This design was run with a modified .lib file in place of the original IHP SG13G2 PDK's. Gate delays, capacitances and power were changed (see the excerpt below), so these are not the results of the original IHP SG13G2. The PDK's .lef, .gds and wire RC files are unchanged.

--- config.mk ---
export PLATFORM = ihp-sg13g2
export DESIGN_NAME = wb_stage_p
export DESIGN_NICKNAME = d
export VERILOG_FILES = /design/src/rtl/cpu_pkg.sv /design/src/rtl/load_extract.sv /design/src/rtl/wb_stage_p.sv
export SDC_FILE = /design/constraint.sdc
export NUM_CORES = 1
export LEC_CHECK = 0
export BUFFER_PORTS_ARGS = -buffer_cell sg13g2_buf_2
export CORE_ASPECT_RATIO = 1.2
export CORE_MARGIN = 22
export CORE_UTILIZATION = 51
export DETAILED_ROUTE_END_ITERATION = 10
export LIB_FILES = /design/modified/sg13g2_stdcell_typ_1p20V_25C.lib
export PLACE_DENSITY = 0.89
export REMOVE_ABC_BUFFERS = 1
export SETUP_SLACK_MARGIN = 0.3
export SYNTH_ARGS = -nofsm -noshare
export SYNTH_HDL_FRONTEND = slang
export SYNTH_HIERARCHICAL = 1
export SYNTH_SLANG_ARGS = --single-unit
export TNS_END_PERCENT = 100
--- constraint.sdc ---
create_clock -name clk -period 1.2 [get_ports clk]
set_clock_uncertainty 0.1 [all_clocks]
set_input_delay 0.24 -clock clk [delete_from_list [all_inputs] [get_ports clk]]
set_output_delay 0.24 -clock clk [all_outputs]
set_load 0.01 [all_outputs]
--- src/rtl/cpu_pkg.sv ---
// Shared CPU definitions: writeback result-select encoding and default datapath sizes.
package cpu_pkg;

    localparam int DATA_W = 16;
    localparam int REG_AW = 4;

    typedef enum logic [1:0] {
        SEL_ALU   = 2'd0,
        SEL_MEM   = 2'd1,
        SEL_PCRET = 2'd2,
        SEL_IMM   = 2'd3
    } wb_sel_e;

endpackage

--- src/rtl/load_extract.sv ---
// Byte-lane extraction for loads: picks one byte of the memory word and zero- or
// sign-extends it to the datapath width; full-word loads pass straight through.
module load_extract
    import cpu_pkg::*;
#(
    parameter int  DATA_W = cpu_pkg::DATA_W,
    localparam int OFF_W  = $clog2(DATA_W / 8)
) (
    input  logic [DATA_W-1:0] word,
    input  logic              ld_byte,
    input  logic              ld_signed,
    input  logic [OFF_W-1:0]  byte_off,
    output logic [DATA_W-1:0] result
);

    function automatic logic [DATA_W-1:0] extend_byte(input logic signed [7:0] b,
                                                      input logic           is_signed);
        if (is_signed)
            return {{(DATA_W-8){b[7]}}, b};
        return {{(DATA_W-8){1'b0}}, b};
    endfunction

    logic [DATA_W-1:0] shifted;
    logic signed [7:0] lane;

    always_comb begin
        shifted = word >> {byte_off, 3'b000};
        lane    = shifted[7:0];
        result  = ld_byte ? extend_byte(lane, ld_signed) : word;
    end

endmodule

--- src/rtl/wb_stage_p.sv ---
// Writeback stage: registers the MEM bundle, commits each instruction exactly once
// across stalls, and keeps a last-write forwarding copy. Optional retire counter
// is enabled by defining WB_RETIRE_CNT_EN.
module wb_stage_p
    import cpu_pkg::*;
#(
    parameter int  DATA_W  = cpu_pkg::DATA_W,
    parameter int  REG_AW  = cpu_pkg::REG_AW,
    parameter int  R0_ZERO = 1,
    parameter int  CNT_W   = 32,
    localparam int OFF_W   = $clog2(DATA_W / 8)
) (
    input  logic              clk,
    input  logic              rst,
    input  logic              stall,
    input  logic              flush,
    input  logic              in_valid,
    input  logic [1:0]        in_sel,
    input  logic              in_regwrite,
    input  logic              in_ret,
    input  logic [REG_AW-1:0] in_waddr,
    input  logic [DATA_W-1:0] in_alu,
    input  logic [DATA_W-1:0] in_mem,
    input  logic [DATA_W-1:0] in_pcret,
    input  logic [DATA_W-1:0] in_imm,
    input  logic              in_ld_byte,
    input  logic              in_ld_signed,
    input  logic [OFF_W-1:0]  in_byte_off,
    output logic              rf_we,
    output logic [REG_AW-1:0] rf_waddr,
    output logic [DATA_W-1:0] rf_wdata,
    output logic              ret,
    output logic [DATA_W-1:0] pc_ret,
    output logic              fwd_valid,
    output logic [REG_AW-1:0] fwd_addr,
    output logic [DATA_W-1:0] fwd_data,
    output logic [CNT_W-1:0]  retire_cnt
);

    logic              valid_p0;
    logic              done_p0;
    wb_sel_e           sel_p0;
    logic              regwrite_p0;
    logic              ret_p0;
    logic [REG_AW-1:0] waddr_p0;
    logic [DATA_W-1:0] alu_p0;
    logic [DATA_W-1:0] mem_p0;
    logic [DATA_W-1:0] pcret_p0;
    logic [DATA_W-1:0] imm_p0;
    logic              ld_byte_p0;
    logic              ld_signed_p0;
    logic [OFF_W-1:0]  byte_off_p0;

    logic              commit;
    logic [DATA_W-1:0] mem_result;

    // ---- stage p0: MEM -> WB register ----
    always_ff @(posedge clk or negedge rst) begin
        if (!rst) begin
            valid_p0     <= 1'b0;
            done_p0      <= 1'b0;
            sel_p0       <= SEL_ALU;
            regwrite_p0  <= 1'b0;
            ret_p0       <= 1'b0;
            waddr_p0     <= '0;
            alu_p0       <= '0;
            mem_p0       <= '0;
            pcret_p0     <= '0;
            imm_p0       <= '0;
            ld_byte_p0   <= 1'b0;
            ld_signed_p0 <= 1'b0;
            byte_off_p0  <= '0;
        end else if (flush) begin
            valid_p0 <= 1'b0;
            done_p0  <= 1'b0;
        end else if (stall) begin
            // A held valid instruction has committed once; block repeats.
            done_p0 <= valid_p0;
        end else begin
            valid_p0     <= in_valid;
            done_p0      <= 1'b0;
            sel_p0       <= wb_sel_e'(in_sel);
            regwrite_p0  <= in_regwrite;
            ret_p0       <= in_ret;
            waddr_p0     <= in_waddr;
            alu_p0       <= in_alu;
            mem_p0       <= in_mem;
            pcret_p0     <= in_pcret;
            imm_p0       <= in_imm;
            ld_byte_p0   <= in_ld_byte;
            ld_signed_p0 <= in_ld_signed;
            byte_off_p0  <= in_byte_off;
        end
    end

    load_extract #(
        .DATA_W (DATA_W)
    ) u_load_extract (
        .word      (mem_p0),
        .ld_byte   (ld_byte_p0),
        .ld_signed (ld_signed_p0),
        .byte_off  (byte_off_p0),
        .result    (mem_result)
    );

    always_comb begin
        commit   = valid_p0 & ~done_p0;
        rf_we    = commit & regwrite_p0 & ~((R0_ZERO != 0) && (waddr_p0 == '0));
        ret      = commit & ret_p0;
        rf_waddr = waddr_p0;
        pc_ret   = pcret_p0;
        rf_wdata = alu_p0;
        case (sel_p0)
            SEL_ALU:   rf_wdata = alu_p0;
            SEL_MEM:   rf_wdata = mem_result;
            SEL_PCRET: rf_wdata = pcret_p0;
            SEL_IMM:   rf_wdata = imm_p0;
            default:   rf_wdata = alu_p0;
        endcase
    end

    // ---- forwarding copy of the last committed write (survives flush) ----
    always_ff @(posedge clk or negedge rst) begin
        if (!rst) begin
            fwd_valid <= 1'b0;
            fwd_addr  <= '0;
            fwd_data  <= '0;
        end else if (rf_we) begin
            fwd_valid <= 1'b1;
            fwd_addr  <= rf_waddr;
            fwd_data  <= rf_wdata;
        end
    end

`ifdef WB_RETIRE_CNT_EN
    logic [CNT_W-1:0] retire_q;

    always_ff @(posedge clk or negedge rst) begin
        if (!rst)
            retire_q <= '0;
        else if (commit)
            retire_q <= retire_q + CNT_W'(1);
    end

    assign retire_cnt = retire_q;
`else
    assign retire_cnt = '0;
`endif

endmodule

--- ihp-sg13g2_excerpts/config.mk ---
# From ihp-sg13g2/config.mk (excerpt)
# The design's config.mk overrides what is set with ?=.
export DONT_USE_CELLS += \
sg13g2_lgcp_1 \
sg13g2_sighold \
sg13g2_slgcp_1 \
sg13g2_dfrbp_2
export IO_PLACER_V ?= Metal2
export IO_PLACER_H ?= Metal3
export MIN_ROUTING_LAYER    ?= Metal2
export MAX_ROUTING_LAYER    ?= Metal5
--- ihp-sg13g2_excerpts/tech.lef ---
# From ihp-sg13g2/lef/sg13g2_tech.lef (excerpt)
LAYER Metal2
  TYPE ROUTING ;
  DIRECTION VERTICAL ;
  PITCH 0.48 ;
  WIDTH 0.20 ;
END Metal2
LAYER Metal3
  TYPE ROUTING ;
  DIRECTION HORIZONTAL ;
  PITCH 0.42 ;
  WIDTH 0.20 ;
END Metal3
LAYER Metal4
  TYPE ROUTING ;
  DIRECTION VERTICAL ;
  PITCH 0.48 ;
  WIDTH 0.20 ;
END Metal4
LAYER Metal5
  TYPE ROUTING ;
  DIRECTION HORIZONTAL ;
  PITCH 0.42 ;
  WIDTH 0.20 ;
END Metal5
# From ihp-sg13g2/lef/sg13g2_stdcell.lef (excerpt)
SITE CoreSite
  CLASS CORE ;
  SIZE 0.48 BY 3.78 ;
END CoreSite
--- ihp-sg13g2_excerpts/setRC.tcl ---
# From ihp-sg13g2/setRC.tcl (excerpt)
# Resistance in kohm and capacitance in pF, per um of wire. Final timing uses extracted values instead.
set_layer_rc -layer Metal2 -resistance 2.53519E-03 -capacitance 1.69121E-04
set_layer_rc -layer Metal3 -resistance 1.54329E-03 -capacitance 1.82832E-04
set_layer_rc -layer Metal4 -resistance 6.31424E-04 -capacitance 1.66454E-04
set_layer_rc -layer Metal5 -resistance 6.84051E-04 -capacitance 8.57431E-05
set_wire_rc -signal -resistance 2.07259E-03 -capacitance 1.73072E-04
set_wire_rc -clock -resistance 2.48603E-03 -capacitance 1.44812E-04
--- ihp-sg13g2_excerpts/modified/cells.lib ---
/* modified .lib (not the original values) */
/* Excerpt of the modified library that the flow read. It holds, for a selection of cell families,
   the type with the most total area after synthesis (run 1). Some cells of the worst setup path
   after layout (run 1) are included. Some of that path's arcs have their delay table, with only the
   index points near the path's slews and loads. Where several tables fit an arc's edges, the
   slowest sets its delay; tables that set no delay on this path are left out. The other tables are
   samples, cut to their first index points. Other cells, attributes and tables are omitted. */
/* /design/modified/sg13g2_stdcell_typ_1p20V_25C.lib (modified) */
library (sg13g2_stdcell_typ_1p20V_25C) {
  delay_model : table_lookup;
  capacitive_load_unit (1,pf);
  leakage_power_unit : "1pW";
  time_unit : "1ns";
  voltage_unit : "1V";
  nom_voltage : 1.2;
  power_lut_template (POWER_7x7ds1) {
    variable_1 : input_transition_time;
    variable_2 : total_output_net_capacitance;
  }
  lu_table_template (TIMING_DELAY_7x7ds1) {
    variable_1 : input_net_transition;
    variable_2 : total_output_net_capacitance;
  }
  power_lut_template (passive_POWER_7x1ds1) {
    variable_1 : input_transition_time;
  }
  cell (sg13g2_a22oi_1) {
    area : 10.8486;
    cell_leakage_power : 134.699;
    pin (Y) {
      direction : "output";
      function : "!((A1*A2)+(B1*B2))";
      timing () {
        related_pin : "A1";
        timing_sense : negative_unate;
        timing_type : combinational;
        cell_rise (TIMING_DELAY_7x7ds1) {
          index_1 ("0.0186, 0.0966, 0.174");
          index_2 ("0.001, 0.0234, 0.039");
          values ( \
            "0.037312, 0.128029, 0.190261", \
            "0.0565993, 0.151011, 0.2135", \
            "0.0680688, 0.17014, 0.233188" \
          );
        }
      }
    }
    pin (A1) {
      direction : "input";
      capacitance : 0.00270014;
    }
    pin (A2) {
      direction : "input";
      capacitance : 0.00269325;
    }
    pin (B1) {
      direction : "input";
      capacitance : 0.00264295;
    }
    pin (B2) {
      direction : "input";
      capacitance : 0.00262339;
    }
  }
  cell (sg13g2_and2_1) {
    area : 9.072;
    cell_leakage_power : 188.526;
    pin (X) {
      direction : "output";
      function : "(A*B)";
      timing () {
        related_pin : "A";
        timing_sense : positive_unate;
        timing_type : combinational;
        cell_rise (TIMING_DELAY_7x7ds1) {
          index_1 ("0.0186, 0.0966, 0.174");
          index_2 ("0.001, 0.0234");
          values ( \
            "0.0430934, 0.0878033", \
            "0.0640167, 0.109359", \
            "0.0777472, 0.123627" \
          );
        }
      }
    }
    pin (A) {
      direction : "input";
      capacitance : 0.00221203;
    }
    pin (B) {
      direction : "input";
      capacitance : 0.00220642;
    }
  }
  cell (sg13g2_buf_1) {
    area : 7.2576;
    cell_leakage_power : 144.515;
    pin (X) {
      direction : "output";
      function : "A";
      timing () {
        related_pin : "A";
        timing_sense : positive_unate;
        timing_type : combinational;
        cell_rise (TIMING_DELAY_7x7ds1) {
          index_1 ("0.0186, 0.0966");
          index_2 ("0.001, 0.0234");
          values ( \
            "0.0367787, 0.0853331", \
            "0.061401, 0.110429" \
          );
        }
      }
      internal_power () {
        related_pin : "A";
        rise_power (POWER_7x7ds1) {
          index_1 ("0.0186, 0.0966");
          index_2 ("0.001, 0.0234");
          values ( \
            "0.00822876, 0.00881916", \
            "0.00783799, 0.00832192" \
          );
        }
      }
    }
    pin (A) {
      direction : "input";
      capacitance : 0.00242183;
    }
  }
  cell (sg13g2_buf_2) {
    area : 9.072;
    pin (X) {
      direction : "output";
      function : "A";
      timing () {
        related_pin : "A";
        timing_sense : positive_unate;
        timing_type : combinational;
        cell_fall (TIMING_DELAY_7x7ds1) {
          index_1 ("0.0186, 0.0966, 0.174");
          index_2 ("0.001, 0.0468");
          values ( \
            "0.0451753, 0.0907003", \
            "0.0720232, 0.11851", \
            "0.0896747, 0.137571" \
          );
        }
      }
    }
    pin (A) {
      direction : "input";
      capacitance : 0.00280261;
    }
  }
  cell (sg13g2_dfrbpq_1) {
    area : 48.9888;
    cell_leakage_power : 607.514;
    pin (Q) {
      direction : "output";
      function : "IQ";
    }
    pin (CLK) {
      direction : "input";
      capacitance : 0.00274198;
      internal_power () {
        rise_power (passive_POWER_7x1ds1) {
          index_1 ("0.0186, 0.0966, 0.174");
          values ( \
            "0.0112677, 0.0108737, 0.0109006" \
          );
        }
      }
    }
    pin (D) {
      direction : "input";
      capacitance : 0.00140542;
    }
    pin (RESET_B) {
      direction : "input";
      capacitance : 0.00503579;
    }
    ff (IQ,IQN) {
      clear : "RESET_B'";
      clocked_on : "CLK";
      next_state : "D";
    }
  }
  cell (sg13g2_dfrbpq_2) {
    area : 50.8032;
    pin (Q) {
      direction : "output";
      function : "IQ";
      timing () {
        related_pin : "CLK";
        timing_sense : non_unate;
        timing_type : rising_edge;
        cell_rise (TIMING_DELAY_7x7ds1) {
          index_1 ("0.0186, 0.0966");
          index_2 ("0.001, 0.0468");
          values ( \
            "0.15743, 0.22489", \
            "0.192726, 0.260178" \
          );
        }
      }
    }
    pin (CLK) {
      direction : "input";
      capacitance : 0.00275127;
    }
    pin (D) {
      direction : "input";
      capacitance : 0.00140905;
    }
    pin (RESET_B) {
      direction : "input";
      capacitance : 0.00507941;
    }
    ff (IQ,IQN) {
      clear : "RESET_B'";
      clocked_on : "CLK";
      next_state : "D";
    }
  }
  cell (sg13g2_inv_1) {
    area : 5.4432;
    cell_leakage_power : 77.4939;
    pin (Y) {
      direction : "output";
      function : "!(A)";
      timing () {
        related_pin : "A";
        timing_sense : negative_unate;
        timing_type : combinational;
        cell_rise (TIMING_DELAY_7x7ds1) {
          index_1 ("0.0186, 0.0966, 0.174");
          index_2 ("0.001, 0.0234, 0.039");
          values ( \
            "0.0189195, 0.0781051, 0.117886", \
            "0.0366467, 0.117189, 0.158555", \
            "0.0455026, 0.148148, 0.194338" \
          );
        }
      }
    }
    pin (A) {
      direction : "input";
      capacitance : 0.00272408;
    }
  }
  cell (sg13g2_mux2_1) {
    area : 18.144;
    cell_leakage_power : 342.411;
    pin (X) {
      direction : "output";
      function : "(!S*A0)+(S*A1)";
      timing () {
        related_pin : "S";
        timing_sense : positive_unate;
        timing_type : combinational;
        when : "(!A0 * A1)";
        cell_fall (TIMING_DELAY_7x7ds1) {
          index_1 ("0.0186, 0.0966, 0.174");
          index_2 ("0.001, 0.0234");
          values ( \
            "0.115807, 0.18629", \
            "0.14843, 0.219157", \
            "0.171936, 0.244102" \
          );
        }
      }
      internal_power () {
        related_pin : "S";
        rise_power (POWER_7x7ds1) {
          index_1 ("0.0186, 0.0966");
          index_2 ("0.001, 0.0234");
          values ( \
            "0.00943984, 0.00983566", \
            "0.00934485, 0.0097206" \
          );
        }
      }
    }
    pin (A0) {
      direction : "input";
      capacitance : 0.0025303;
    }
    pin (A1) {
      direction : "input";
      capacitance : 0.002625;
    }
    pin (S) {
      direction : "input";
      capacitance : 0.00459578;
    }
  }
  cell (sg13g2_mux4_1) {
    area : 38.1024;
    pin (X) {
      direction : "output";
      function : "(A0*(!S0*!S1))+(A1*(S0*!S1))+(A2*(!S0*S1))+(A3*(S0*S1))";
      timing () {
        related_pin : "A1";
        timing_sense : positive_unate;
        timing_type : combinational;
        cell_fall (TIMING_DELAY_7x7ds1) {
          index_1 ("0.0186, 0.0966");
          index_2 ("0.001, 0.0234");
          values ( \
            "0.173109, 0.258215", \
            "0.2058, 0.290977" \
          );
        }
      }
    }
    pin (A0) {
      direction : "input";
      capacitance : 0.00253198;
    }
    pin (A1) {
      direction : "input";
      capacitance : 0.00251136;
    }
    pin (A2) {
      direction : "input";
      capacitance : 0.00253076;
    }
    pin (A3) {
      direction : "input";
      capacitance : 0.00258696;
    }
    pin (S0) {
      direction : "input";
      capacitance : 0.00750639;
    }
    pin (S1) {
      direction : "input";
      capacitance : 0.00456643;
    }
  }
  cell (sg13g2_nand2_1) {
    area : 7.2576;
    cell_leakage_power : 93.4324;
    pin (Y) {
      direction : "output";
      function : "!(A*B)";
    }
    pin (A) {
      direction : "input";
      capacitance : 0.00222217;
    }
    pin (B) {
      direction : "input";
      capacitance : 0.00229315;
    }
  }
  cell (sg13g2_nand2_2) {
    area : 10.8864;
    pin (Y) {
      direction : "output";
      function : "!(A*B)";
      timing () {
        related_pin : "A";
        timing_sense : negative_unate;
        timing_type : combinational;
        cell_fall (TIMING_DELAY_7x7ds1) {
          index_1 ("0.0186, 0.0966");
          index_2 ("0.001, 0.0468");
          values ( \
            "0.0208192, 0.0963652", \
            "0.0364982, 0.127414" \
          );
        }
      }
    }
    pin (A) {
      direction : "input";
      capacitance : 0.00430555;
    }
    pin (B) {
      direction : "input";
      capacitance : 0.00439911;
    }
  }
  cell (sg13g2_nor2b_1) {
    area : 9.072;
    cell_leakage_power : 250.095;
    pin (Y) {
      direction : "output";
      function : "!(A+!B_N)";
      timing () {
        related_pin : "A";
        timing_sense : negative_unate;
        timing_type : combinational;
        cell_rise (TIMING_DELAY_7x7ds1) {
          index_1 ("0.0186, 0.0966, 0.174");
          index_2 ("0.001, 0.0234");
          values ( \
            "0.0257851, 0.122704", \
            "0.0425255, 0.148453", \
            "0.0515499, 0.172865" \
          );
        }
      }
    }
    pin (A) {
      direction : "input";
      capacitance : 0.00309889;
    }
    pin (B_N) {
      direction : "input";
      capacitance : 0.00240189;
    }
  }
  cell (sg13g2_o21ai_1) {
    area : 9.072;
    cell_leakage_power : 195.026;
    pin (Y) {
      direction : "output";
      function : "!((A1+A2)*B1)";
      timing () {
        related_pin : "A1";
        timing_sense : negative_unate;
        timing_type : combinational;
        cell_rise (TIMING_DELAY_7x7ds1) {
          index_1 ("0.0186, 0.0966");
          index_2 ("0.001, 0.0234, 0.039");
          values ( \
            "0.043447, 0.145358, 0.21514", \
            "0.0619764, 0.166421, 0.236387" \
          );
        }
      }
    }
    pin (A1) {
      direction : "input";
      capacitance : 0.0023938;
    }
    pin (A2) {
      direction : "input";
      capacitance : 0.00237183;
    }
    pin (B1) {
      direction : "input";
      capacitance : 0.00227884;
    }
  }
  cell (sg13g2_or4_1) {
    area : 14.5152;
    cell_leakage_power : 156.377;
    pin (X) {
      direction : "output";
      function : "(A+B+C+D)";
      timing () {
        related_pin : "A";
        timing_sense : positive_unate;
        timing_type : combinational;
        cell_rise (TIMING_DELAY_7x7ds1) {
          index_1 ("0.0186, 0.0966, 0.174");
          index_2 ("0.001, 0.0234, 0.039");
          values ( \
            "0.066199, 0.134447, 0.177748", \
            "0.108417, 0.176516, 0.219832", \
            "0.137591, 0.2069, 0.250058" \
          );
        }
      }
    }
    pin (A) {
      direction : "input";
      capacitance : 0.0020444;
    }
    pin (B) {
      direction : "input";
      capacitance : 0.00197275;
    }
    pin (C) {
      direction : "input";
      capacitance : 0.00194687;
    }
    pin (D) {
      direction : "input";
      capacitance : 0.00188201;
    }
  }
  cell (sg13g2_tielo) {
    area : 7.2576;
    cell_leakage_power : 112.225;
    pin (L_LO) {
      direction : "output";
      function : "0";
    }
  }
}
Results with the modified .lib:
======== Word level (Yosys, flattened, before mapping) ========
Index checks and enable logic that the tools add are counted.
cells by class
  bitwise logic cells ..................... 8
  shift-type cells ........................ 1
  muxes and demuxes ....................... 9
  reduce and logical (&&, ||, !) cells .... 3
  equal/unequal tests ..................... 4
operators by type and width
  operator                                                                  number
  16-bit case mux with 4 select lines                                       1
  16-bit 2-to-1 mux                                                         3
  16-bit by 4-bit >> shifter with 8-bit output                              1
  1-bit 2-to-1 mux                                                          5
  1-bit AND                                                                 4
  2-bit equality test (second input constant)                               2
  4-bit zero test                                                           1
  1-bit NOT                                                                 4
  2-bit by 1-bit equality test with 1-bit output (second input constant)    1
  2-bit zero test                                                           1
  2-bit by 1-bit inequality test with 1-bit output (second input constant)  1
  2-bit AND reduction                                                       1
word-level totals
  word-level logic and storage cells ...... 41
  output and inout bits ................... 91
  bits of input ports ..................... 80
  flip-flop bits (word level) ............. 98

======== Longest topological paths before layout ========
Gate-level depths: netlist (run 1).
  depth in word-level cells ............... 5
  gate-level depth with buffers ........... 7
  gate-level depth less buffers ........... 5

======== Hierarchy ========
Netlist (run 1), hierarchy kept.
modules (own cells, without submodules)
  module        seq. area each (µm²)  cells an instance  area each (µm²)  times used
  wb_stage_p    4800.9                267                7725.7           1
  load_extract  0.0                   41                 352.0            1

======== Worst setup path after synthesis (run 1) ========
No wires, ideal clock.
  path type ............................... reg2reg
  start point ............................. reg ld_byte_p0
  end point ............................... reg fwd_data[10]
  arrival ................................. 0.734 ns
  slack ................................... 0.251 ns
  data required time ...................... 0.985 ns
  cell stages (with the launch flop) ...... 8
  clock period less this slack ............ 0.949 ns
  buffers on the path ..................... 2
  setup time .............................. 0.115 ns
  cells stage by stage .................... dfrbpq_1 -> buf_4 -> and2_1 -> o21ai_1 -> buf_4 -> o21ai_1 -> mux4_1 -> mux2_1
on the way
  cells in the longest elaborated chain, start to end .. 2
RTL lines
  what                                 line                text
  start, declared                      wb_stage_p.sv:50    logic ld_byte_p0;
  start signal, assigned               wb_stage_p.sv:90    ld_byte_p0 <= in_ld_byte;
  16-bit 2-to-1 mux                    load_extract.sv:29  result = ld_byte ? extend_byte(lane, ld_signed) : word;
  via mem_result[10]                   wb_stage_p.sv:55    logic [DATA_W-1:0] mem_result;
  16-bit case mux with 4 select lines  wb_stage_p.sv:113   case (sel_p0)
  via rf_wdata[10]                     wb_stage_p.sv:31    output logic [DATA_W-1:0] rf_wdata,
  end signal, assigned                 wb_stage_p.sv:131   fwd_data <= rf_wdata;
  end, declared                        wb_stage_p.sv:36    output logic [DATA_W-1:0] fwd_data,
The timed path passes the listed nets, and every way through them passes these cells.
A chain may end at the register's enable or synchronous reset.

======== Worst setup path in the final report (run 1) ========
  start point ............................. reg byte_off_p0
  end point ............................... out rf_wdata[7]
on the way
  cells in the longest elaborated chain, start to end .. 5
RTL lines
  what                                            line                text
  start, declared                                 wb_stage_p.sv:52    logic [OFF_W-1:0] byte_off_p0;
  start signal, assigned                          wb_stage_p.sv:92    byte_off_p0 <= in_byte_off;
  16-bit by 4-bit >> shifter with 8-bit output *  load_extract.sv:27  shifted = word >> {byte_off, 3'b000};
  16-bit 2-to-1 mux                               load_extract.sv:18  if (is_signed)
  16-bit 2-to-1 mux *                             load_extract.sv:20  return {{(DATA_W-8){1'b0}}, b};
  16-bit 2-to-1 mux *                             load_extract.sv:29
  via mem_result[7]                               wb_stage_p.sv:55
  16-bit case mux with 4 select lines *           wb_stage_p.sv:113
  end, declared                                   wb_stage_p.sv:31
The timed path passes the listed nets; every way through them passes the cells marked *. The select of a mux whose other input is x is not followed.

======== Use of the excerpt's cells after synthesis (run 1) ========
instances and area
  cell type                     number  total area (µm²)
  dfrbpq_1                      98      4800.9
  mux2_1                        93      1687.4
  mux4_1                        16      609.6
  buf_1                         35      254.0
  o21ai_1                       16      145.2
  buf_2                         8       72.6
  nand2_1                       7       50.8
  inv_1                         9       49.0
  and2_1                        4       36.3
  nor2b_1                       3       27.2
  or4_1                         1       14.5
  nand2_2                       1       10.9
  a22oi_1                       1       10.8
  tielo                         1       7.3
  types not in the excerpt (9)  15      301.2
  total                         308     8077.7

======== Worst setup path after layout (run 1), arc by arc ========
With extracted wires. A load is pins plus wire; the timer also models wire resistance, so a delay can differ from the table's value at that load.
start of the path
  path type ............................... reg2out
  clock arrival at the launching flip-flop .. 0.2484 ns
arcs
  cell type  arc       edge in and out  wire delay to the input (ns)  slew at the input (ns)  output load (pF)  arc delay (ns)
  dfrbpq_2   CLK -> Q  rise -> rise     0.0000                        0.0264                  0.0160            0.1830
  buf_1      A -> X    rise -> rise     0.0000                        0.0427                  0.0054            0.0539
  nand2_2    A -> Y    rise -> fall     0.0000                        0.0236                  0.0278            0.0664
  mux2_1     S -> X    fall -> fall     0.0003                        0.0711                  0.0076            0.1586
  mux4_1     A1 -> X   fall -> fall     0.0001                        0.0500                  0.0080            0.2128
  buf_2      A -> X    fall -> fall     0.0001                        0.0556                  0.0147            0.0716
end of the path
  arrival ................................. 0.9954 ns
  data required time ...................... 0.8600 ns
  slack ................................... -0.1354 ns

Results with the modified .lib:
==> results.py, run 1 <==
metrics = {
    "run_status": {
        "outcome": "finished, violations left",
        "violations": "fanout limit, setup timing",
    },
    "power_and_ir_drop": {
        "power_mw": 10.4,
        "p_clk_share_pct": 24.9,
        "power_leakage_nw": 702,
        "intPower_mw": 8.54,
        "max-vdd-ir-drop_v": 0.00966,
        "seqPwrFrac_pct": 54.1,
        "p_sw_mw": 1.89,
        "power.density_mw_per_mm2": 996,
        "netSwitchingFraction_pct": 18.2,
        "comb_power_share_pct": 20.9,
    },
    "floorplanning": {
        "die_area_mm2": 0.0289,
        "fp.dieH_um": 182,
        "initial_core_util_pct": 51.7,
        "rows": 36,
        "die_w_um": 159,
        "num_tap_cells": 0,
        "io_pins": 171,
        "design.core.area_mm2": 0.0156,
    },
    "synthesis": {
        "syn_inst": 308,
        "synthFlopType": "dfrbpq_1",
        "netlist-cell-type-count": 23,
        "synth_top_cell_area_share_pct": 59.4,
        "netlist_area_mm2": 0.00808,
        "synth_seq_cells": 98,
        "synth_top_area_cell": "dfrbpq_1",
        "synthTopCellsByArea": "dfrbpq_1 59%, mux2_1 21%, mux4_1 7.5%",
        "syn_area_per_cell_um2": 26.2,
        "ys_seq_area_share_pct": 59.4,
        "ys_warn_count": 4,
    },
    "grt": {
        "grt_overflow": 0,
        "grt_pass1_vias": 3402,
        "grt_antenna_before_repair": 0,
        "grt_max_degree": 17,
        "grt_pass1_wl_um": 26500,
        "grt_usage_pct": 8.47,
    },
    "timing": {
        "relSlewSlack_pct": 93.1,
        "setup_ws_ns": -0.135,
        "fin_crit_sh_pct": 111,
        "fanout_violations": 1,
        "fmax_mhz": 749,
        "finalHoldViolations": 0,
        "drv_slew": 0,
        "tns_ns": -1.80,
        "worst_pin_slew_ns": 0.172,
        "fin_crit_ns": 1.34,
        "rsz0062_at_grt": "yes",
        "setup_viol": 17,
    },
    "worst_setup_path": {
        "crit_chain": "buf_1 -> nand2_2 -> mux2_1 -> mux4_1 -> buf_2",
        "critPathMaxFanout": 4,
        "worst_setup_path_end_kind": "output pin",
        "crit_type": "reg2out",
        "reg2regPathDepth": 14,
        "slowest_stage": "mux4_1",
        "reg2reg_slack_ns": -0.11,
        "critPathArrivalTime_ns": 1.00,
        "reg2reg_from": "byte_off_p0",
        "start_kind": "register",
        "cpPeakStageDelay_ns": 0.21,
        "cp_data_required_time_ns": 0.86,
        "r2r-end": "fwd_data[3]",
    },
    "drt": {
        "antenna_left": 0,
        "route.metal3.wl_um": 8170,
        "detail_route.wl_per_cell_um": 34.0,
        "wl_um": 18200,
        "via_count": 2969,
        "drc": 0,
        "drt-metal2-wl_um": 9900,
        "dr.first_iter.drc_count": 98,
        "viasPerCell": 5.55,
        "first_pass_iters": 4,
        "metal4_length_um": 123,
    },
    "final_layout": {
        "syn_to_final_growth_pct": 29.8,
        "drive_gt1_share_pct": 42.6,
        "design_area_mm2": 0.0105,
        "postLayoutCoreUtil_pct": 67.1,
        "diodes": 0,
        "fillCellCount": 691,
        "nets": 603,
    },
    "clock_tree": {
        "clockBufferDepth": 2,
        "clk_pin_slew_ns": 0.03,
        "ctsHtreeMaxLevel": 4,
        "clock_sinks": 98,
        "cts_root_buf": "buf_4",
        "cts_tree": "built",
        "clk_latency_ns": 0.25,
        "cts_made_buffers": 17,
    },
    "worst_hold_path": {
        "min_from": "in_valid",
        "worstHoldEndpoint": "valid_p0",
        "min_path_type": "in2reg",
        "hold_depth": 3,
    },
    "placed_design": {
        "hpwl_um": 14200,
        "portBuffers": 138,
        "place_area_mm2": 0.00947,
        "pre_cts_slack_ns": 0.0894,
        "place.gp.congestion": 0.615,
    },
    "job": {
        "drv_cap": 0,
    },
}
## layout make-up
class / instances / area, µm² / share of cell area [%]
multi-input cells: 150 / 2740 / 26.2
inverters: 9 / 49.0 / 0.467
repair buffers: 215 / 2110 / 20.1
tie cells: 32 / 232 / 2.22
clock buffers: 31 / 519 / 4.95
flip-flops and latches: 98 / 4830 / 46.1
## state kept, by name, indices dropped and copies added, names as in the netlist
name / flops
alu_p0: 16
fwd_data: 16
imm_p0: 16
mem_p0: 16
pc_ret: 16
fwd_addr: 4
rf_waddr: 4
sel_p0: 2
byte_off_p0: 1
done_p0: 1
fwd_valid: 1
ld_byte_p0: 1
ld_signed_p0: 1
regwrite_p0: 1
ret_p0: 1
valid_p0: 1
## cell usage after synthesis (3+ instances only)
cell type  instances
mux2_2             3
mux2_1            93
buf_2              8
buf_1             35
dfrbpq_1          98
o21ai_1           16
inv_1              9
and2_1             4
nor2b_1            3
nand2_1            7
mux4_1            16
buf_8              3
## power groups by stage
stage               sequential, mW  clock [mW]  combinational [mW]
finish                        5.65        2.60                2.18
global route                  5.70        2.76                2.34
CTS                           5.64        2.63                2.07
global placement              5.63           0                1.89
detailed placement            5.65           0                1.93
floorplan                     5.70           0               0.821
## layer usage
metal | vias up | share of wire, % | global-route usage (%)
Metal1 | 1574 | - | -
Metal2 | 1377 | 54 | 20.6
Metal3 | 18 | 45 | 14.1
Metal4 | 0 | 0.68 | 0
Metal5 | - | 0 | 0
## layout by cell type, fill, tap and decap left out, drive strengths merged
cell	n
nand2	8
a22oi	1
dlygate4sd3	1
nand2b	1
dfrbpq	98
and2	4
o21ai	16
and3	1
a21oi	1
nor2b	3
tielo	32
or4	1
buf	245
inv	9
or2	1
nor2	1
mux2	96
mux4	16
## repair_timing
action / in CTS / in global routing
resized for setup: 34 / 17
setup buffers: 18 / 15
hold buffers: 0 / 1
hold endpoints to repair: 0 / 1
cloned: 0 / 0
pin swaps: 12 / 2
setup endpoints to repair: 39 / 44
## critical path: cells and delay by family, from the launching register on
family,cells,cell delay [ns]
muxes,2,0.37
DFF,1,0.18
buffers and inverters,2,0.12
and+or+nand+nor,1,0.07
## logic make-up after synthesis
family,after synthesis,synth area share [%]
other cells,1,0.0898
flops,98,59.4
simple gates,20,2.25
buf+inv,59,7.01
compound gates,18,2.04
mux,112,29.2
## stage by stage
| stage | hold slack, ns | instances |
|---|---|---|
| floorplan | 0.169 | 289 |
| finish | 0.0370 | 535 |
| detailed placement | 0.186 | 470 |
| global route | 0.0210 | 535 |
| CTS | 0.000957 | 519 |
| global placement | 0.176 | 470 |
## worst max-delay path by stage
| stage | slack, ns | to | depth (start not counted) | startpoint |
|---|---|---|---|---|
| 3_3_place_gp | 0.14 | rf_wdata[7] | 4 | ld_byte_p0 |
| 5_1_grt | -0.22 | rf_wdata[13] | 6 | mem_p0[7] |
| 3_5_place_dp | 0.09 | rf_wdata[13] | 6 | mem_p0[7] |
| 4_1_cts | -0.16 | rf_wdata[13] | 6 | mem_p0[7] |
| 2_1_floorplan | -0.38 | rf_waddr[2] | 2 | flush |
| 6_report | -0.14 | rf_wdata[7] | 5 | byte_off_p0 |
No activity file was read; power rests on OpenSTA's default activity.
==> run 2: changes to the inputs <==
--- a/config.mk
+++ b/config.mk
@@ -8,11 +8,10 @@
 export BUFFER_PORTS_ARGS = -buffer_cell sg13g2_buf_2
 export CORE_ASPECT_RATIO = 1.2
 export CORE_MARGIN = 22
-export CORE_UTILIZATION = 51
+export CORE_UTILIZATION = 55
 export DETAILED_ROUTE_END_ITERATION = 10
 export LIB_FILES = /design/modified/sg13g2_stdcell_typ_1p20V_25C.lib
-export PLACE_DENSITY = 0.89
-export REMOVE_ABC_BUFFERS = 1
+export PLACE_DENSITY = 0.95
 export SETUP_SLACK_MARGIN = 0.3
 export SYNTH_ARGS = -nofsm -noshare
 export SYNTH_HDL_FRONTEND = slang
==> constraint.sdc (replaced) <==
create_clock -name clk -period 1.6 [get_ports clk]
set_clock_uncertainty 0.1 [all_clocks]
set_input_delay 0.32 -clock clk [delete_from_list [all_inputs] [get_ports clk]]
set_output_delay 0.32 -clock clk [all_outputs]
set_load 0.01 [all_outputs]
Results with the modified .lib:
==> results.py, run 2 (synthesis gave the netlist of run 1 again) <==
metrics = {
    "run_status": {
        "outcome": "finished, violations left",
        "violations": "fanout limit",
    },
    "drt": {
        "route.top_layer_used": "Metal4",
        "viasPerCell": 5.82,
        "drt-metal2-wl_um": 10700,
        "drc": 0,
        "dr.first_iter.drc_count": 137,
        "detail_route.wl_per_cell_um": 34.3,
        "first_pass_iters": 4,
        "via_count": 3085,
        "route.metal3.wl_um": 6830,
        "metal4_length_um": 618,
        "antenna_left": 0,
        "wl_um": 18200,
    },
    "floorplanning": {
        "initial_core_util_pct": 56.9,
        "die_area_mm2": 0.0273,
        "rows": 34,
        "io_pins": 171,
        "design.core.area_mm2": 0.0142,
        "num_tap_cells": 0,
        "die_w_um": 155,
        "fp.dieH_um": 177,
    },
    "worst_setup_path": {
        "reg2reg_from": "rf_waddr[1]",
        "critPathArrivalTime_ns": 1.01,
        "crit_type": "reg2out",
        "critPathLaunch": "byte_off_p0",
        "start_kind": "register",
        "reg2regPathDepth": 5,
        "worst_setup_path_end_kind": "output pin",
        "cp_data_required_time_ns": 1.18,
        "critPathMaxFanout": 6,
        "r2r-end": "fwd_data[0]",
        "critPathCapture": "rf_wdata[1]",
        "reg2reg_slack_ns": 0.46,
    },
    "job": {
        "drv_cap": 0,
    },
    "final_layout": {
        "drive_gt1_share_pct": 36.0,
        "stdcell_count": 530,
        "syn_to_final_growth_pct": 25.6,
        "fillCellCount": 588,
        "layout_common_cells": "157 x buf_2, 93 x mux2_1, 93 x dfrbpq_1",
        "diodes": 0,
        "nets": 598,
        "layout_commonest_cell": "buf_2",
    },
    "clock_tree": {
        "cts_made_buffers": 17,
        "cts_tree": "built",
        "clock_sinks": 98,
        "hold_buffers": 0,
        "cts_root_buf": "buf_4",
        "clk_pin_slew_ns": 0.03,
        "clockBufferDepth": 2,
        "clk_latency_ns": 0.25,
        "ctsHtreeMaxLevel": 4,
    },
    "power_and_ir_drop": {
        "max-vdd-ir-drop_v": 0.00924,
        "p_clk_share_pct": 25.2,
        "p_sw_mw": 1.38,
        "power.density_mw_per_mm2": 757,
        "netSwitchingFraction_pct": 18.0,
        "seqPwrFrac_pct": 55.2,
        "comb_power_share_pct": 19.7,
        "intPower_mw": 6.30,
        "power_leakage_nw": 559,
    },
    "grt": {
        "grt_usage_pct": 8.97,
        "grt_antenna_before_repair": 0,
        "grt_overflow": 0,
        "grt_max_degree": 17,
        "grt_pass1_wl_um": 25800,
        "grt_pass1_vias": 3245,
    },
    "timing": {
        "fmax_mhz": 700,
        "rsz0062_at_grt": "yes",
        "drv_slew": 0,
        "setup_viol": 0,
        "relSlewSlack_pct": 92.4,
        "fin_crit_ns": 1.43,
        "finalHoldViolations": 0,
        "tns_ns": 0,
        "fin_crit_sh_pct": 89.3,
        "worst_pin_slew_ns": 0.190,
        "fanout_violations": 1,
    },
    "placed_design": {
        "portBuffers": 138,
        "place.gp.congestion": 0.544,
        "hpwl_um": 14700,
        "place_inst": 469,
    },
    "worst_hold_path": {
        "min_from": "stall",
        "min_path_type": "in2reg",
    },
}
==> run 2: cell count changes in the layout (fill, tap and decap cells not counted), sizes merged <==
cell         change
buf              -4
dlygate4sd3      -1
==> run 2: timing repair <==
action                     4_1_cts  5_1_grt
gates resized for setup         11        5
setup endpoints to repair       16       17
setup buffers                   19       11
gates cloned                     0        0
pin swaps                        3        5
==> run 2: area by class of cell <==
type,instances,area (µm²),area share [%]
inverter,9,49.0,0.483
multi-input combinational,150,2710,26.7
sequential,98,4810,47.4
tie,32,232,2.29
clock buffer,31,519,5.11
timing repair buffer,210,1820,18.0
==> run 2: critical path, cell delays in order (launching register included) <==
cell and delay, ns:
dfrbpq_2 0.19, buf_1 0.06, nand2_2 0.06, buf_2 0.08, o21ai_1 0.09, mux4_1 0.21, buf_2 0.07
==> run 2: power by group through the flow <==
| stage | sequential [mW] | combinational (mW) | clock (mW) |
|---|---|---|---|
| after floorplan | 4.24 | 0.716 | 0 |
| after global placement | 4.23 | 1.37 | 0 |
| after detailed placement | 4.26 | 1.41 | 0 |
| after CTS | 4.24 | 1.49 | 1.94 |
| after global routing | 4.28 | 1.62 | 2.04 |
| final | 4.24 | 1.51 | 1.93 |
==> run 2: per-stage QoR <==
step | cell area, µm² | total power [mW] | util [%] | setup WS, ns | hold slack (ns)
global route | 10100 | 7.94 | 71.5 | 0.0988 | 0.0813
CTS | 10000 | 7.67 | 70.8 | 0.203 | 0.0947
detailed placement | 9350 | 5.67 | 65.9 | 0.325 | 0.181
global placement | 9350 | 5.61 | 65.9 | 0.352 | 0.178
floorplan | 8300 | 4.96 | - | 0.575 | 0.169
finish | 10100 | 7.68 | 71.5 | 0.171 | 0.103
==> run 2: how the worst min path moves through the flow <==
stage	endpoint	slack, ns	depth (start not counted)
floorplan	done_p0	0.17	2
global placement	done_p0	0.18	2
detailed placement	fwd_valid	0.18	1
CTS	done_p0	0.09	2
global route	done_p0	0.08	2
finish	done_p0	0.10	2
==> run 2: per-layer routing <==
metal / up-vias / GRT usage (%)
Metal4: 0 / 0.405
Metal2: 1461 / 25.6
Metal1: 1562 / -
Metal5: - / 0
Metal3: 62 / 11.7
==> run 3: changes to the inputs <==
--- a/config.mk
+++ b/config.mk
@@ -8,10 +8,10 @@
 export BUFFER_PORTS_ARGS = -buffer_cell sg13g2_buf_2
 export CORE_ASPECT_RATIO = 1.2
 export CORE_MARGIN = 22
-export CORE_UTILIZATION = 55
+export CORE_UTILIZATION = 35
 export DETAILED_ROUTE_END_ITERATION = 10
 export LIB_FILES = /design/modified/sg13g2_stdcell_typ_1p20V_25C.lib
-export PLACE_DENSITY = 0.95
+export PLACE_DENSITY = 0.66
 export SETUP_SLACK_MARGIN = 0.3
 export SYNTH_ARGS = -nofsm -noshare
 export SYNTH_HDL_FRONTEND = slang
Results with the modified .lib:
==> results.py, run 3 (synthesis gave the netlist of run 1 again) <==
metrics = {
    "floorplanning": {
        "io_pins": 171,
        "die_area_mm2": 0.0384,
        "fp.dieH_um": 210,
        "initial_core_util_pct": 35.9,
        "design.core.area_mm2": 0.0225,
        "rows": 43,
        "num_tap_cells": 0,
        "die_w_um": 183,
    },
    "grt": {
        "grt_pass1_vias": 3361,
        "grt_max_degree": 17,
        "grt_pass1_wl_um": 26400,
        "grt_antenna_before_repair": 0,
        "grt_overflow": 0,
        "grt_usage_pct": 6.47,
    },
    "placed_design": {
        "portBuffers": 138,
        "hpwl_um": 15000,
        "place.gp.congestion": 0.565,
        "place_inst": 470,
    },
    "worst_hold_path": {
        "min_path_type": "in2reg",
    },
    "final_layout": {
        "layout_commonest_cell": "buf_2",
        "nets": 588,
        "diodes": 0,
        "stdcell_count": 520,
        "layout_common_cells": "159 x buf_2, 93 x mux2_1, 93 x dfrbpq_1",
        "postLayoutCoreUtil_pct": 46.5,
        "syn_to_final_growth_pct": 29.4,
        "drive_gt1_share_pct": 37.1,
    },
    "timing": {
        "hold_slack_ns": 0.130,
        "fin_crit_ns": 1.39,
        "setup_viol": 0,
        "fin_crit_sh_pct": 86.7,
        "rsz0062_at_grt": "yes",
        "fmax_mhz": 721,
        "finalHoldViolations": 0,
        "relSlewSlack_pct": 91.8,
        "fanout_violations": 1,
        "worst_pin_slew_ns": 0.206,
        "tns_ns": 0,
        "drv_slew": 0,
    },
    "power_and_ir_drop": {
        "power_leakage_nw": 1520,
        "max-vdd-ir-drop_v": 0.00959,
        "power.density_mw_per_mm2": 845,
        "power_mw": 8.84,
    },
    "drt": {
        "wl_um": 18300,
        "via_count": 2968,
        "viasPerCell": 5.71,
        "first_pass_iters": 4,
        "drc": 0,
        "detail_route.wl_per_cell_um": 35.1,
        "antenna_left": 0,
        "dr.first_iter.drc_count": 107,
    },
    "worst_setup_path": {
        "reg2reg_slack_ns": 0.54,
        "critPathArrivalTime_ns": 0.97,
        "cp_data_required_time_ns": 1.18,
        "critPathMaxFanout": 5,
        "worst_setup_path_end_kind": "output pin",
        "crit_type": "reg2out",
        "start_kind": "register",
    },
    "run_status": {
        "outcome": "finished, violations left",
        "violations": "fanout limit",
    },
    "clock_tree": {
        "ctsHtreeMaxLevel": 4,
        "clockBufferDepth": 2,
        "cts_root_buf": "buf_8",
        "cts_made_buffers": 17,
        "hold_buffers": 0,
        "clk_latency_ns": 0.21,
        "cts_tree": "built",
        "clock_sinks": 98,
        "clk_pin_slew_ns": 0.02,
    },
    "job": {
        "drv_cap": 0,
    },
}
[run 3: final timing paths]
path | startpoint | to | cells after the start
worst max-delay path | ld_byte_p0 | rf_wdata[7] | 5
max in group asynchronous | rst | imm_p0[1] | 3
min in group asynchronous | rst | pc_ret[11] | 1
worst min-delay path | stall | done_p0 | 2
worst max register to register | rf_waddr[2] | fwd_data[4] | 4
worst min register to register | valid_p0 | done_p0 | 2
[run 3: timing repair]
action | CTS | global route
pin swaps | 3 | 3
gates resized for setup | 10 | 5
setup buffers | 14 | 5
setup endpoints to repair | 16 | 17
cloned | 0 | 0
[run 3: final cells by class]
cell class / instances / area, µm²
sequential: 98 / 4810
multi-input combinational: 150 / 2710
timing repair buffer: 200 / 1780
tie: 32 / 232
inverter: 9 / 49.0
fill: 1279 / 12000
clock buffer: 31 / 876
[run 3: power breakdown]
| group | switching, mW | internal [mW] | total, mW |
|---|---|---|---|
| combinational | 0.550 | 0.943 | 1.49 |
| clock | 0.741 | 2.38 | 3.12 |
| sequential | 0.187 | 4.03 | 4.22 |
[run 3: routing by layer]
| layer | up-vias | track usage [%] | part of all wire, % | wire length [µm] |
|---|---|---|---|---|
| Metal5 | - | 0 | 0 | 0 |
| Metal4 | 0 | 0.291 | 2.4 | 447 |
| Metal3 | 40 | 10.6 | 47 | 8490 |
| Metal2 | 1381 | 15.5 | 51 | 9310 |
| Metal1 | 1547 | - | - | - |
[run 3: per-stage QoR]
stage / setup WS [ns] / cell area (µm²)
2_1_floorplan: 0.575 / 8300
3_3_place_gp: 0.365 / 9360
3_5_place_dp: 0.340 / 9360
4_1_cts: 0.229 / 10400
5_1_grt: 0.160 / 10500
6_report: 0.213 / 10500
[run 3: critical path, stage by stage (launching register included)]
cell      delay (ns)
dfrbpq_2        0.18
nand2_2         0.08
buf_1           0.06
mux2_1          0.14
mux4_1          0.21
buf_2           0.08
